===== src/rtl/sha256_msg_padder.sv =====
// SHA-256 padder feeding sha256_core byte-by-byte; core writes lag acceptance by one cycle; o_ready low outside IDLE/LOAD.
// Optional WAIT watchdog enabled by defining SHA_PAD_TIMEOUT_EN (TIMEOUT_CYC cycles, sets o_err).
module sha256_msg_padder #(
  parameter int          LEN_W       = 32,
  parameter logic [7:0]  CMD_ADDR    = 8'd66,
  parameter int          TIMEOUT_CYC = 4096
) (
  input  logic       i_clk,
  input  logic       i_rst,
  input  logic [7:0] i_byte,
  input  logic       i_valid,
  input  logic       i_last,
  input  logic       i_end,
  output logic       o_ready,
  output logic [7:0] o_w_addr,
  output logic [7:0] o_data8,
  output logic       o_we,
  input  logic       i_irq,
  output logic       o_busy,
  output logic       o_done,
  output logic       o_err
);

  localparam logic [2:0] S_IDLE  = 3'd0;
  localparam logic [2:0] S_LOAD  = 3'd1;
  localparam logic [2:0] S_PAD80 = 3'd2;
  localparam logic [2:0] S_PADZ  = 3'd3;
  localparam logic [2:0] S_LEN   = 3'd4;
  localparam logic [2:0] S_START = 3'd5;
  localparam logic [2:0] S_WAIT  = 3'd6;

  logic [2:0]       state_q, state_d;
  logic [2:0]       resume_q, resume_d;
  logic [6:0]       k_q, k_d;
  logic [LEN_W-1:0] cnt_q, cnt_d;
  logic             first_q, first_d;
  logic             final_q, final_d;
  logic             err_q, err_d;
  logic             done_q, done_d;
  logic             we_q, we_d;
  logic [7:0]       addr_q, addr_d;
  logic [7:0]       data_q, data_d;
  logic             irq_q;

  logic             idle;
  logic             take;
  logic             end_take;
  logic             irq_rise;
  logic [6:0]       k_cur;
  logic [LEN_W-1:0] cnt_cur;
  logic [63:0]      bit_len;
  logic [2:0]       len_sel;
  logic [7:0]       len_byte;

  assign idle     = (state_q == S_IDLE);
  assign o_ready  = idle | (state_q == S_LOAD);
  assign take     = i_valid & o_ready;
  assign end_take = i_end & ~i_valid & o_ready;
  assign irq_rise = i_irq & ~irq_q;
  // A new message restarts the block index and byte count from zero.
  assign k_cur    = idle ? 7'd0 : k_q;
  assign cnt_cur  = idle ? '0 : cnt_q;
  assign bit_len  = 64'(cnt_q) << 3;
  assign len_sel  = ~k_q[2:0];
  assign len_byte = bit_len[{len_sel, 3'b000} +: 8];

`ifdef SHA_PAD_TIMEOUT_EN
  logic [31:0] wcnt_q, wcnt_d;
`endif

  always_comb begin
    state_d  = state_q;
    resume_d = resume_q;
    k_d      = k_q;
    cnt_d    = cnt_q;
    first_d  = first_q;
    final_d  = final_q;
    err_d    = err_q;
    done_d   = 1'b0;
    we_d     = 1'b0;
    addr_d   = addr_q;
    data_d   = data_q;
`ifdef SHA_PAD_TIMEOUT_EN
    wcnt_d   = wcnt_q;
`endif
    case (state_q)
      S_IDLE, S_LOAD: begin
        if (idle && (take || end_take)) begin
          first_d = 1'b1;
          final_d = 1'b0;
        end
        if (take) begin
          we_d   = 1'b1;
          addr_d = {2'b00, ~k_cur[5:0]};
          data_d = i_byte;
          k_d    = k_cur + 7'd1;
          cnt_d  = cnt_cur + 1'b1;
          err_d  = (idle ? 1'b0 : err_q) | (&cnt_cur);
          if (i_last) begin
            state_d = S_PAD80;
          end else if (k_cur == 7'd63) begin
            state_d  = S_START;
            resume_d = S_LOAD;
          end else begin
            state_d = S_LOAD;
          end
        end else if (end_take) begin
          k_d     = k_cur;
          cnt_d   = cnt_cur;
          state_d = S_PAD80;
        end
      end
      S_PAD80: begin
        if (k_q[6]) begin
          state_d  = S_START;
          resume_d = S_PAD80;
        end else begin
          we_d    = 1'b1;
          addr_d  = {2'b00, ~k_q[5:0]};
          data_d  = 8'h80;
          k_d     = k_q + 7'd1;
          state_d = S_PADZ;
        end
      end
      S_PADZ: begin
        if (k_q == 7'd56) begin
          state_d = S_LEN;
        end else if (k_q[6]) begin
          state_d  = S_START;
          resume_d = S_PADZ;
        end else begin
          we_d   = 1'b1;
          addr_d = {2'b00, ~k_q[5:0]};
          data_d = 8'h00;
          k_d    = k_q + 7'd1;
        end
      end
      S_LEN: begin
        we_d   = 1'b1;
        addr_d = {2'b00, ~k_q[5:0]};
        data_d = len_byte;
        k_d    = k_q + 7'd1;
        if (k_q == 7'd63) begin
          state_d = S_START;
          final_d = 1'b1;
        end
      end
      S_START: begin
        we_d    = 1'b1;
        addr_d  = CMD_ADDR;
        data_d  = first_q ? 8'h01 : 8'h02;
        first_d = 1'b0;
        state_d = S_WAIT;
`ifdef SHA_PAD_TIMEOUT_EN
        wcnt_d  = '0;
`endif
      end
      S_WAIT: begin
        // Only a fresh rising edge counts; a level left high from before START is ignored.
        if (irq_rise) begin
          if (final_q) begin
            done_d  = 1'b1;
            final_d = 1'b0;
            state_d = S_IDLE;
          end else begin
            k_d     = 7'd0;
            state_d = resume_q;
          end
        end
`ifdef SHA_PAD_TIMEOUT_EN
        else if (wcnt_q == 32'(TIMEOUT_CYC - 1)) begin
          err_d   = 1'b1;
          final_d = 1'b0;
          state_d = S_IDLE;
        end else begin
          wcnt_d = wcnt_q + 32'd1;
        end
`endif
      end
      default: state_d = S_IDLE;
    endcase
  end

  always_ff @(posedge i_clk) begin
    if (i_rst) begin
      state_q  <= S_IDLE;
      resume_q <= S_LOAD;
      k_q      <= '0;
      cnt_q    <= '0;
      first_q  <= 1'b0;
      final_q  <= 1'b0;
      err_q    <= 1'b0;
      done_q   <= 1'b0;
      we_q     <= 1'b0;
      addr_q   <= '0;
      data_q   <= '0;
      irq_q    <= 1'b0;
    end else begin
      state_q  <= state_d;
      resume_q <= resume_d;
      k_q      <= k_d;
      cnt_q    <= cnt_d;
      first_q  <= first_d;
      final_q  <= final_d;
      err_q    <= err_d;
      done_q   <= done_d;
      we_q     <= we_d;
      addr_q   <= addr_d;
      data_q   <= data_d;
      irq_q    <= i_irq;
    end
  end

`ifdef SHA_PAD_TIMEOUT_EN
  always_ff @(posedge i_clk) begin
    if (i_rst) wcnt_q <= '0;
    else       wcnt_q <= wcnt_d;
  end
`endif

  assign o_we     = we_q;
  assign o_w_addr = addr_q;
  assign o_data8  = data_q;
  assign o_busy   = ~idle;
  assign o_done   = done_q;
  assign o_err    = err_q;

endmodule


===== config.mk =====
export PLATFORM = ihp-sg13g2
export DESIGN_NAME = sha256_msg_padder
export DESIGN_NICKNAME = d
export VERILOG_FILES = /design/src/rtl/sha256_msg_padder.sv
export SDC_FILE = /design/constraint.sdc
export NUM_CORES = 1
export LEC_CHECK = 0
export BUFFER_PORTS_ARGS = -buffer_cell sg13g2_buf_2
export CAP_MARGIN = 25
export CORE_ASPECT_RATIO = 0.7
export CORE_MARGIN = 22
export CORE_UTILIZATION = 50
export DETAILED_ROUTE_END_ITERATION = 8
export HOLD_SLACK_MARGIN = 0.1
export PLACE_DENSITY = 0.8
export SLEW_MARGIN = 20
export SYNTH_ARGS = -nofsm -noshare
export SYNTH_HDL_FRONTEND = slang
export SYNTH_SLANG_ARGS = --single-unit

===== constraint.sdc =====
create_clock -name i_clk -period 1.41 [get_ports i_clk]
set_input_delay 0.141 -clock i_clk [delete_from_list [all_inputs] [get_ports i_clk]]
set_output_delay 0.141 -clock i_clk [all_outputs]
set_load 0.01 [all_outputs]

==> results of run 1 <==
==> power by group through the flow <==
stage          logic, W  registers (W)  clock network, W
6_report        0.00234        0.00297           0.00246
4_1_cts         0.00215        0.00296           0.00248
3_3_place_gp    0.00204        0.00297                 0
5_1_grt         0.00250        0.00298           0.00257
3_5_place_dp    0.00211        0.00298                 0
2_1_floorplan   0.00156        0.00297                 0
==> logic make-up (layout without fill, tap and decap cells) <==
group           count (synthesis)  after routing  synth area share, %
flops                          65             65                 40.6
simple gates                  253            253                 30.8
buf+inv                        65            182                 8.25
compound gates                105            105                 13.8
xor+xnor                        9              9                 1.66
mux                            15             15                 4.74
other cells                     2             66                0.185
==> sequential cells by signal, indices dropped and copies added (netlist names) <==
signal    cells
o_w_addr      7
irq_q         1
resume_q      2
first_q       1
state_q       3
o_we          1
cnt_q        32
o_err         1
final_q       1
k_q           7
o_data8       8
o_done        1
==> worst max-delay path, delay by kind of cell (launching register included) <==
| kind | cells | cell delay [ps] |
|---|---|---|
| and+or+nand+nor | 3 | 360 |
| muxes | 1 | 180 |
| buffers and inverters | 2 | 340 |
| AOI/OAI and AO/OA | 1 | 180 |
| DFF | 1 | 210 |
==> how the worst max path moves through the flow <==
stage | start | to | slack [ps] | cells after the start
6_report | state_q[2]$_SDFFE_PP0P_ | state_q[0]$_SDFFE_PP0P_ | 20 | 7
5_1_grt | state_q[2]$_SDFFE_PP0P_ | state_q[0]$_SDFFE_PP0P_ | -10 | 7
4_1_cts | state_q[0]$_SDFFE_PP0P_ | cnt_q[31]$_SDFFE_PP0P_ | 2 | 8
3_5_place_dp | state_q[2]$_SDFFE_PP0P_ | o_data8[1]$_SDFFE_PP0P_ | 10 | 7
3_3_place_gp | cnt_q[11]$_SDFFE_PP0P_ | o_err$_SDFFE_PP0P_ | 20 | 5
2_1_floorplan | state_q[1]$_SDFFE_PP0P_ | cnt_q[12]$_SDFFE_PP0P_ | 200 | 8
==> final cells by class <==
class                           instances  area [sq um]
Tie cell                               66           479
Inverter                               18          98.0
Sequential cell                        65          3190
Clock inverter                         15          81.6
Clock buffer                           17           749
Timing Repair Buffer                  132          1150
Fill cell                             769          5460
Multi-Input combinational cell        382          4030
==> cells in the mapped netlist (all sizes together) <==
cell / instances / area (sq um)
dfrbpq: 65 / 3180
nand2: 48 / 348
buf: 47 / 550
a21oi: 44 / 399
nor2: 35 / 261
nand3: 26 / 236
o21ai: 25 / 227
nor3: 22 / 214
and2: 20 / 181
inv: 18 / 98.0
nand4: 18 / 196
nand2b: 17 / 176
nor2b: 15 / 136
a221oi: 14 / 203
a22oi: 12 / 130
and3: 12 / 152
or2: 11 / 99.8
a21o: 10 / 127
mux2: 10 / 181
nand3b: 7 / 88.9
nor4: 7 / 120
xnor2: 7 / 102
and4: 6 / 87.1
or3: 6 / 76.2
mux4: 5 / 191
or4: 3 / 43.5
xor2: 2 / 29.0
tiehi: 1 / 7.26
tielo: 1 / 7.26
==> per-layer routing <==
metal	GRT usage [%]	up-vias	part of all wire, %
Metal1	-	2163	-
Metal2	19.9	1980	47
Metal5	0.0984	-	0.51
Metal3	14.6	162	48
Metal4	0.111	6	4.5
==> through the flow <==
| step | TNS (ps) | hold WS [ps] | total power (W) | instances |
|---|---|---|---|---|
| final | 0 | 106 | 0.00777 | 695 |
| after global routing | -27.0 | 108 | 0.00805 | 695 |
| after CTS | 0 | 112 | 0.00759 | 683 |
| after detailed placement | 0 | 253 | 0.00510 | 644 |
| after global placement | 0 | 260 | 0.00501 | 644 |
| after floorplan | 0 | 235 | 0.00453 | 578 |
==> repair_timing <==
| item | in CTS | in global routing |
|---|---|---|
| endpoints found under the hold margin | 7 | 0 |
| hold buffers | 6 | 0 |
| resized for setup | 2 | 16 |
| cloned | 0 | 0 |
| pin swaps | 1 | 14 |
| setup buffers | 1 | 12 |
| setup endpoints to repair | 11 | 43 |
==> summary.md, run 1 <==
| Metric | Value |
|---|---|
| Status | `complete, but fails checks` |
| Failing checks | `max-fanout violations` |
| # setup viols final | `0` |
| Critical-path cell list | `buf_1 > buf_2 > nand2b_2 > nor2_1 > a221oi_1 > mux2_1 > and3_1` |
| Initial DRC Count | `381` |
| Number of synthesis warnings | `1` |
| Startpoint Class | `flop` |
| Vias per cell | `between 6 and 7` |
| VDD IR-drop max | `a little over 10 mV` |
| Post-Syn Area per Cell | `15.3 sq um` |
| Max stage delay on crit path | `210 ps` |
| Die area | `between 0.02 and 0.03 sq mm` |
| Pins over their fanout limit | `1` |
| Finished Cell Area | `~0.0098 sq mm` |
| CTS tree | `done` |
| CP max FO | `7` |
| RR Endpoint | `state_q[0]$_SDFFE_PP0P_` |
| Internal power | `roughly 0.0055 W` |
| Area post-placement | `approximately 0.0087 sq mm` |
| Fin. Hold Viols | `0` |
| Clock Power Share | `31.7%` |
| DRC viols | `0` |
| Final Net Count | `approximately 700` |
| Fraction of layout cells with a size suffix above 1 | `around 13%` |
| Synth Instances | `about 510` |
| Wl on Metal2 | `~8500 um` |
| Fmax | `between 700 and 800 MHz` |
| Dpl ws | `around 15 ps` |
| Number of global-route vias before repair | `between 4000 and 5000` |
| Core area | `around 0.015 sq mm` |
| Seq pwr share | `about two fifths` |
| Switching Fraction | `28.7%` |
| Arrival time worst endpoint | `approximately 1600 ps` |
| Antenna violations before repair | `0` |
| CTS Buf Count | `17` |
| Worst slew pin tran | `approximately 330 ps` |
| HP Start | `i_byte[4]` |
| Die Y-Extent | `between 100 and 150 um` |
| Routed wl Metal3 | `8700 um` |
| Port bufs | `33` |
| Reg-to-reg slack, setup | `around 25 ps` |
| Most frequent cells in the layout | `buf_1, tiehi, dfrbpq_1` |
| Grt ovf | `0` |
| Slew Viols, Final | `0` |
| Clock skew | `~6.3 ps` |
| Seq/Total Area, Yosys | `approximately 41%` |
| DP Wirelength | `about 14000 um` |
| HP Class | `in -> reg` |
| Metal4 wire len | `between 800 and 900 um` |
| Relative slew slack | `between 80 and 90%` |
| Area grow syn2layout | `24.5%` |
| Element type at the critical path end | `flop` |
| Setup Crit Path Kind | `reg -> reg` |
| FF+latch count, synth | `between 60 and 70` |
| Slack of the critical path | `~25 ps` |
| Psw | `0.00223 W` |
| Final antenna-violating net count | `0` |
| Fin util | `between 60 and 70%` |
| Count of cell types in the netlist | `37` |
| Root buffer cell | `buf_8` |
| WP data required | `~1600 ps` |
| GP Congestion | `around 0.53` |
| Tapcell Cnt | `0` |
| CTS H-tree depth | `4` |
| First-pass GRT wire length | `approximately 28000 um` |
| Lkg Pwr | `between 400 and 500 nW` |
| Wire per inst | `between 20 and 30 um` |
| Final Critical Period | `~1400 ps` |
| Clock sink count | `65` |
| Logic gate share of total power | `30.1%` |
| Latest clock arrival within the worst-skew pair | `roughly 300 ps` |
| ANT cells | `0` |
| Period Utilization, post-route | `98.2%` |
| GRT Overall Usage | `8.55%` |
| Chip Width | `~190 um` |
| Max_cap viols | `0` |
| FP Rows | `27` |
| Commonest non-fill, non-tap cell in the layout | `buf_1` |
| DRT Wirelength | `approximately 18000 um` |
| Worst Hold Depth | `3` |
| Pwr dens | `roughly 790 mW/mm^2` |
| Mapped cell area | `about 0.0079 sq mm` |
| Initial Util | `about 52%` |
| Io pins | `35` |
| Largest net degree at the start of global routing | `17` |
| WHS Endpoint | `o_data8[4]$_SDFFE_PP0P_` |
| CP max-delay cell | `dfrbpq_1` |
| RR Startpoint | `state_q[2]$_SDFFE_PP0P_` |
| Routed vias | `between 4000 and 5000` |
| DR pass1 iterations | `4` |
| Clk pin slew, worst setup/hold paths | `about 30 ps` |
| R2r worst-path depth | `7` |
| Clk buf depth | `2` |
Note: power is estimated with default switching activity, not from simulation.
==> run 2, diff against run 1 <==
- ABC_AREA: not set -> 1
- CORE_UTILIZATION: 50 -> 40
- PLACE_DENSITY: 0.8 -> 0.69
- TNS_END_PERCENT: not set -> 30
==> run 2 against run 1 <==
The flow finishes with violations (max-fanout violations, negative setup slack). Via count up 2.6%. Setup slack worse by 470 ps. Total power up 1.2%. Critical path type unchanged. Largest cell class unchanged.
==> summary.md, run 2 <==
| Metric | Value |
|---|---|
| Element type at the critical path end | `flop` |
| Die area | `0.0316 sq mm (+9.5%)` |
| FF+latch count, synth | `65 (unchanged)` |
| Largest cells by area after synthesis | `dfrbpq_1, nand2_1, a21oi_1, inv_1, o21ai_1` |
| Mapped cell area | `0.00709 sq mm (-9.7%)` |
| Relative slew slack | `87.0% (about the same)` |
| Pwr dens | `777 mW/mm^2 (-2.1%)` |
| Latest clock arrival within the worst-skew pair | `300 ps (about the same)` |
| CTS tree | `done` |
| HP Class | `in -> reg` |
| Synth top area share | `44.9% (+4.4 points)` |
| Chip Width | `203 um (+4.8%)` |
| Post-Syn Area per Cell | `13.3 sq um (-13%)` |
| Max_cap viols | `0 (unchanged)` |
| Most frequent cells in the layout | `buf_1, inv_1, nand2_1` |
| WP data required | `1590 ps (about the same)` |
| Vias per cell | `5.47 (-12%)` |
| Commonest non-fill, non-tap cell in the layout | `buf_1` |
| Startpoint Class | `flop` |
| Seq/Total Area, Yosys | `44.9% (+4.4 points)` |
| Number of global-route vias before repair | `4586 (+6.5%)` |
| Slew Viols, Final | `0 (unchanged)` |
| CTS H-tree depth | `4 (unchanged)` |
| Number of synthesis warnings | `1 (unchanged)` |
| Clk pin slew, worst setup/hold paths | `30 ps (about the same)` |
| Clock sink count | `65 (unchanged)` |
| Finished Cell Area | `0.0101 sq mm (+3.4%)` |
| Final antenna-violating net count | `0 (unchanged)` |
| Arrival time worst endpoint | `2040 ps (+480 ps)` |
| VDD IR-drop max | `14.2 mV (+39%)` |
| Count of cell types in the netlist | `29 (-22%)` |
| Setup Crit Path Kind | `reg -> reg` |
| Top post-synthesis cells by count | `nand2_1, inv_1, dfrbpq_1` |
| FP Rows | `29 (+7.4%)` |
| Grt ovf | `0 (unchanged)` |
| Final Net Count | `809 (+16%)` |
| Pins over their fanout limit | `1 (unchanged)` |
| GP Congestion | `0.545 (+2.5%)` |
| Tapcell Cnt | `0 (unchanged)` |
| DR pass1 iterations | `4 (unchanged)` |
| Routed vias | `4423 (+2.6%)` |
| Antenna violations before repair | `0 (unchanged)` |
| Io pins | `35 (unchanged)` |
| Die Y-Extent | `155 um (+4.4%)` |
| CP max FO | `4 (-3)` |
| Initial Util | `40.7% (-11 points)` |
| CTS Buf Count | `17 (unchanged)` |
| Post-route setup TNS | `-7050 ps (-7050 ps)` |
| Fraction of layout cells with a size suffix above 1 | `15.0% (+2.3 points)` |
| Area post-placement | `0.00871 sq mm (+0.36%)` |
| Status | `complete, but fails checks` |
| Area grow syn2layout | `42.5%` |
| Period Utilization, post-route | `132% (+34 points)` |
| Fin util | `58.0% (-6.2 points)` |
| GRT Overall Usage | `7.83% (-0.72 points)` |
| Root buffer cell | `buf_8` |
| Port bufs | `33 (unchanged)` |
| Top reg by flops | `cnt_q` |
| Final Critical Period | `1860 ps (+474 ps)` |
| Fmax | `538 MHz (-26%)` |
| Synth Instances | `535 (+4.1%)` |
| First-pass GRT wire length | `28500 um (+1.9%)` |
| Unrepaired setup endpoints after global routing | `true` |
| Max FFs per register | `32 (unchanged)` |
| Lkg Pwr | `515 nW (+28%)` |
| Clk buf depth | `2 (unchanged)` |
| Slack of the critical path | `-450 ps (-474 ps)` |
| ANT cells | `0 (unchanged)` |
| Largest net degree at the start of global routing | `17 (unchanged)` |
| Leading area contributor after synthesis | `dfrbpq_1` |
| Initial DRC Count | `254 (-33%)` |
| DRC viols | `0 (unchanged)` |
| DRT Wirelength | `17700 um (-2.5%)` |
| Worst slew pin tran | `325 ps (-1.15 ps)` |
| Clock skew | `10.6 ps (+4.23 ps)` |
| Top_reg_cell synth | `dfrbpq_1` |
| Fin. Hold Viols | `0 (unchanged)` |
| DP Wirelength | `13800 um (-0.38%)` |
| Core area | `0.0174 sq mm (+14%)` |
| Wire per inst | `21.9 um (-16%)` |
| # setup viols final | `32 (+32)` |
| Most common cell in the netlist | `nand2_1` |
| Failing checks | `max-fanout violations, negative setup slack` |
run 2: changes by cell type in the layout (fill, tap and decap cells not counted), moves of 13 or more:
cell,delta
buf_1,+52
a22oi_1,+14
o21ai_1,+20
nand2_1,+28
and2_1,-13
inv_1,+55
run 2: final cells by class:
cell class	instances	area, sq um
flip-flops and latches	65	3180
inverters	80	466
multi-input cells	370	3450
repair buffers	195	1690
clock inverters	15	81.6
tie cells	66	479
fillers	965	7310
clock buffers	17	749
run 2: final timing paths:
check	depth (start not counted)	startpoint	endpoint	slack, ps
max reg2reg	14	state_q[1]$_SDFFE_PP0P_	cnt_q[25]$_SDFFE_PP0P_	-450
min	4	i_byte[2]	o_data8[2]$_SDFFE_PP0P_	140
min reg2reg	2	resume_q[0]$_SDFFE_PP1P_	resume_q[0]$_SDFFE_PP1P_	310
max	14	state_q[1]$_SDFFE_PP0P_	cnt_q[25]$_SDFFE_PP0P_	-450
run 2: power by group:
| part | internal (W) | total (W) | switching, W |
|---|---|---|---|
| logic | 0.000914 | 0.00231 | 0.00139 |
| registers | 0.00297 | 0.00310 | 0.000133 |
| clock network | 0.00173 | 0.00245 | 0.000717 |
run 2: metrics by stage:
| step | instances | total power, W | hold slack (ps) | setup slack [ps] |
|---|---|---|---|---|
| 6_report | 808 | 0.00785 | 145 | -450 |
| 3_5_place_dp | 745 | 0.00513 | 297 | -394 |
| 3_3_place_gp | 745 | 0.00508 | 292 | -281 |
| 5_1_grt | 808 | 0.00823 | 130 | -559 |
| 2_1_floorplan | 599 | 0.00419 | 227 | -519 |
| 4_1_cts | 809 | 0.00781 | 119 | -359 |
run 2: kinds of logic after synthesis:
logic type / share of synthesized area [%]
DFF: 44.9
xor gates and xnor gates: 0.614
buffers and inverters: 8.34
other: 0.205
and+or+nand+nor: 27.9
AOI/OAI and AO/OA: 18.0
run 2: layer usage:
| layer | vias to the layer above | wire [um] | share of wire [%] | global-route usage, % |
|---|---|---|---|---|
| Metal4 | 2 | 560 | 3.2 | 0.115 |
| Metal2 | 1999 | 8360 | 47 | 17.8 |
| Metal5 | - | 34 | 0.19 | 0 |
| Metal1 | 2322 | - | - | - |
| Metal3 | 100 | 8710 | 49 | 13.9 |
run 2: critical path, cell delays in order, from the launching register on:
cell,delay [ps]
dfrbpq_1,180
nor2_2,90
nand3_1,130
nor2b_2,80
nand4_1,150
nor3_2,140
nand4_1,190
nor3_2,120
nand4_1,130
buf_2,110
buf_2,80
inv_1,30
nand4_1,120
o21ai_1,130
nor2b_1,50
run 2: what timing repair did:
| action | 4_1_cts | 5_1_grt |
|---|---|---|
| setup endpoints to repair | 53 | 60 |
| pin swaps | 11 | 12 |
| gates resized for setup | 45 | 17 |
| endpoints found under the hold margin | 11 | 0 |
| setup buffers | 25 | 4 |
| hold buffers | 8 | 0 |
==> run 3, diff against run 2 <==
- PLACE_DENSITY: 0.69 -> not set
- PLACE_DENSITY_LB_ADDON: not set -> 0.1
==> run 3 against run 2 <==
The run still ends with max-fanout violations, negative setup slack unresolved. Die area unchanged. Worst hold slack better by 5.8 ps. Setup slack worse by 4.7 ps. Clock skew down 6.5 ps. Count of clock-buffer cells in the layout unchanged. Critical endpoint is now cnt_q[27]$_SDFFE_PP0P_.
==> summary.md, run 3 (synthesis results as in run 2) <==
| Metric | Value |
|---|---|
| Status | `complete, but fails checks` |
| Failing checks | `max-fanout violations, negative setup slack` |
| Setup Crit Path Kind | `reg -> reg` |
| Final Net Count | `801 (-0.99%)` |
| Clk pin slew, worst setup/hold paths | `30 ps (about the same)` |
| Pins over their fanout limit | `1 (unchanged)` |
| HP Start | `i_byte[2]` |
| Largest net degree at the start of global routing | `17 (unchanged)` |
| Area of the multi-input gates | `0.00348 sq mm (+0.68%)` |
| HP Class | `in -> reg` |
| Unrepaired setup endpoints after global routing | `true` |
| Fin. Hold Viols | `0 (unchanged)` |
| # setup viols final | `22 (-31%)` |
| Fin util | `58.2% (+0.12 points)` |
| Period Utilization, post-route | `132% (+0.33 points)` |
| Vias per cell | `5.39 (-1.5%)` |
| ANT cells | `0 (unchanged)` |
| Latest clock arrival within the worst-skew pair | `300 ps (about the same)` |
| Max FFs per register | `32 (unchanged)` |
| Root buffer cell | `buf_8` |
| WP data required | `1590 ps (about the same)` |
| FP Rows | `29 (unchanged)` |
| Arrival time worst endpoint | `2040 ps (about the same)` |
| Max stage delay on crit path | `220 ps (+30 ps)` |
| CTS Buf Count | `17 (unchanged)` |
| CP max-delay cell | `nand4_1` |
| Slack of the critical path | `-454 ps (-4.72 ps)` |
| Top reg by flops | `cnt_q` |
| Routed vias | `4312 (-2.5%)` |
| Number of global-route vias before repair | `4578 (-0.17%)` |
| Most frequent cells in the layout | `buf_1, inv_1, nand2_1` |
| Element type at the critical path end | `flop` |
| Clk buf depth | `2 (unchanged)` |
| Startpoint Class | `flop` |
| Final Critical Period | `1860 ps (+4.72 ps)` |
| Die area | `0.0316 sq mm (unchanged)` |
| Storage element area | `0.00319 sq mm (about the same)` |
| Worst slew pin tran | `353 ps (+27.7 ps)` |
| Die Y-Extent | `155 um (unchanged)` |
| RR Startpoint | `state_q[1]$_SDFFE_PP0P_` |
| Area grow syn2layout | `42.8%` |
| Tapcell Cnt | `0 (unchanged)` |
| Antenna violations before repair | `0 (unchanged)` |
| Routed wl Metal3 | `9320 um (+7.1%)` |
| Max_cap viols | `0 (unchanged)` |
| Launch point of the worst path | `state_q[1]$_SDFFE_PP0P_` |
| DR pass1 iterations | `4 (unchanged)` |
| Metal4 wire len | `403 um (-28%)` |
| Initial DRC Count | `209 (-18%)` |
| Grt ovf | `0 (unchanged)` |
| Io pins | `35 (unchanged)` |
| Wl on Metal2 | `8060 um (-3.6%)` |
| Critical-path cell list | `nor2_2 > nand3_1 > nor2b_2 > nand4_1 > nor3_2 > nand4_1 > nor3_2 > nand4_1 > nor3_2 > buf_1 > inv_2 > o21ai_1 > a21oi_1` |
| First-pass GRT wire length | `27800 um (-2.6%)` |
| GRT Overall Usage | `7.69% (-0.14 points)` |
| Fraction of layout cells with a size suffix above 1 | `17.3% (+2.3 points)` |
| Clock skew | `4.07 ps (-6.49 ps)` |
| Commonest non-fill, non-tap cell in the layout | `buf_1` |
| Core area | `0.0174 sq mm (unchanged)` |
| VDD IR-drop max | `8.86 mV (-38%)` |
| Initial Util | `40.7% (unchanged)` |
| Port bufs | `33 (unchanged)` |
| GP Congestion | `0.523 (-4.1%)` |
| CTS H-tree depth | `4 (unchanged)` |
| DRT Wirelength | `17800 um (+0.74%)` |
| CP max FO | `4 (unchanged)` |
| Pwr dens | `782 mW/mm^2 (+0.65%)` |
| Clock sink count | `65 (unchanged)` |
| DRC viols | `0 (unchanged)` |
| Slew Viols, Final | `0 (unchanged)` |
| DP Wirelength | `13900 um (+0.70%)` |
| Chip Width | `203 um (unchanged)` |
| Lkg Pwr | `507 nW (-1.5%)` |
| Dpl ws | `-349 ps (+44.3 ps)` |
| CTS tree | `done` |
| Fill count | `998 (+3.4%)` |
| Wire per inst | `22.2 um (+1.7%)` |
| Relative slew slack | `85.9% (-1.1 points)` |
| Final antenna-violating net count | `0 (unchanged)` |
| Fmax | `536 MHz (-0.25%)` |
==> run 3: cell count changes in the layout (fill, tap and decap cells not counted), sizes merged <==
cell | previous run | this run
buf | 204 | 196
==> run 3: timing repair <==
item	in CTS	in global routing
hold buffers	8	0
setup endpoints to repair	34	58
setup buffers	5	11
hold endpoints to repair	11	0
pin swaps	3	13
resized for setup	26	50
==> run 3: worst max-delay path, delay by kind of cell, from the launching register on <==
family | cells | cell delay [ps]
and+or+nand+nor | 9 | 1280
buffers and inverters | 2 | 150
AOI/OAI and AO/OA | 2 | 120
DFF | 1 | 180
==> run 3: metrics by stage <==
step                      TNS [ps]  std cells  area, sq um  power, W  hold slack [ps]
after global placement       -4020        748         8760   0.00521              303
after floorplan              -6550        599         7560   0.00419              227
after detailed placement     -4840        748         8760   0.00522              299
final                        -4880        800        10100   0.00792              150
after global routing         -8420        800        10100   0.00831              143
after CTS                    -3820        793         9870   0.00776              122
==> run 3: cell type report <==
| class | count | share of cell area (%) |
|---|---|---|
| clock buffer | 17 | 7.40 |
| multi-input combinational | 370 | 34.3 |
| clock inverter | 15 | 0.806 |
| inverter | 80 | 4.66 |
| sequential | 65 | 31.5 |
| tie | 66 | 4.73 |
| timing repair buffer | 187 | 16.6 |
==> run 3: layer usage <==
metal	global-route usage [%]	share of wire [%]
Metal2	16.1	45
Metal3	14.7	52
Metal4	0	2.3
Metal5	0	0.039
==> run 3: final timing paths <==
path	to	slack, ps	cells after the start
setup / recovery	cnt_q[27]$_SDFFE_PP0P_	-450	13
hold / removal	o_data8[2]$_SDFFE_PP0P_	150	4
setup reg to reg	cnt_q[27]$_SDFFE_PP0P_	-450	13
hold reg to reg	resume_q[0]$_SDFFE_PP1P_	300	2
==> run 3: where the power goes <==
part           switching (W)  internal, W
sequential          0.000122      0.00297
clock               0.000714      0.00173
combinational        0.00141     0.000978
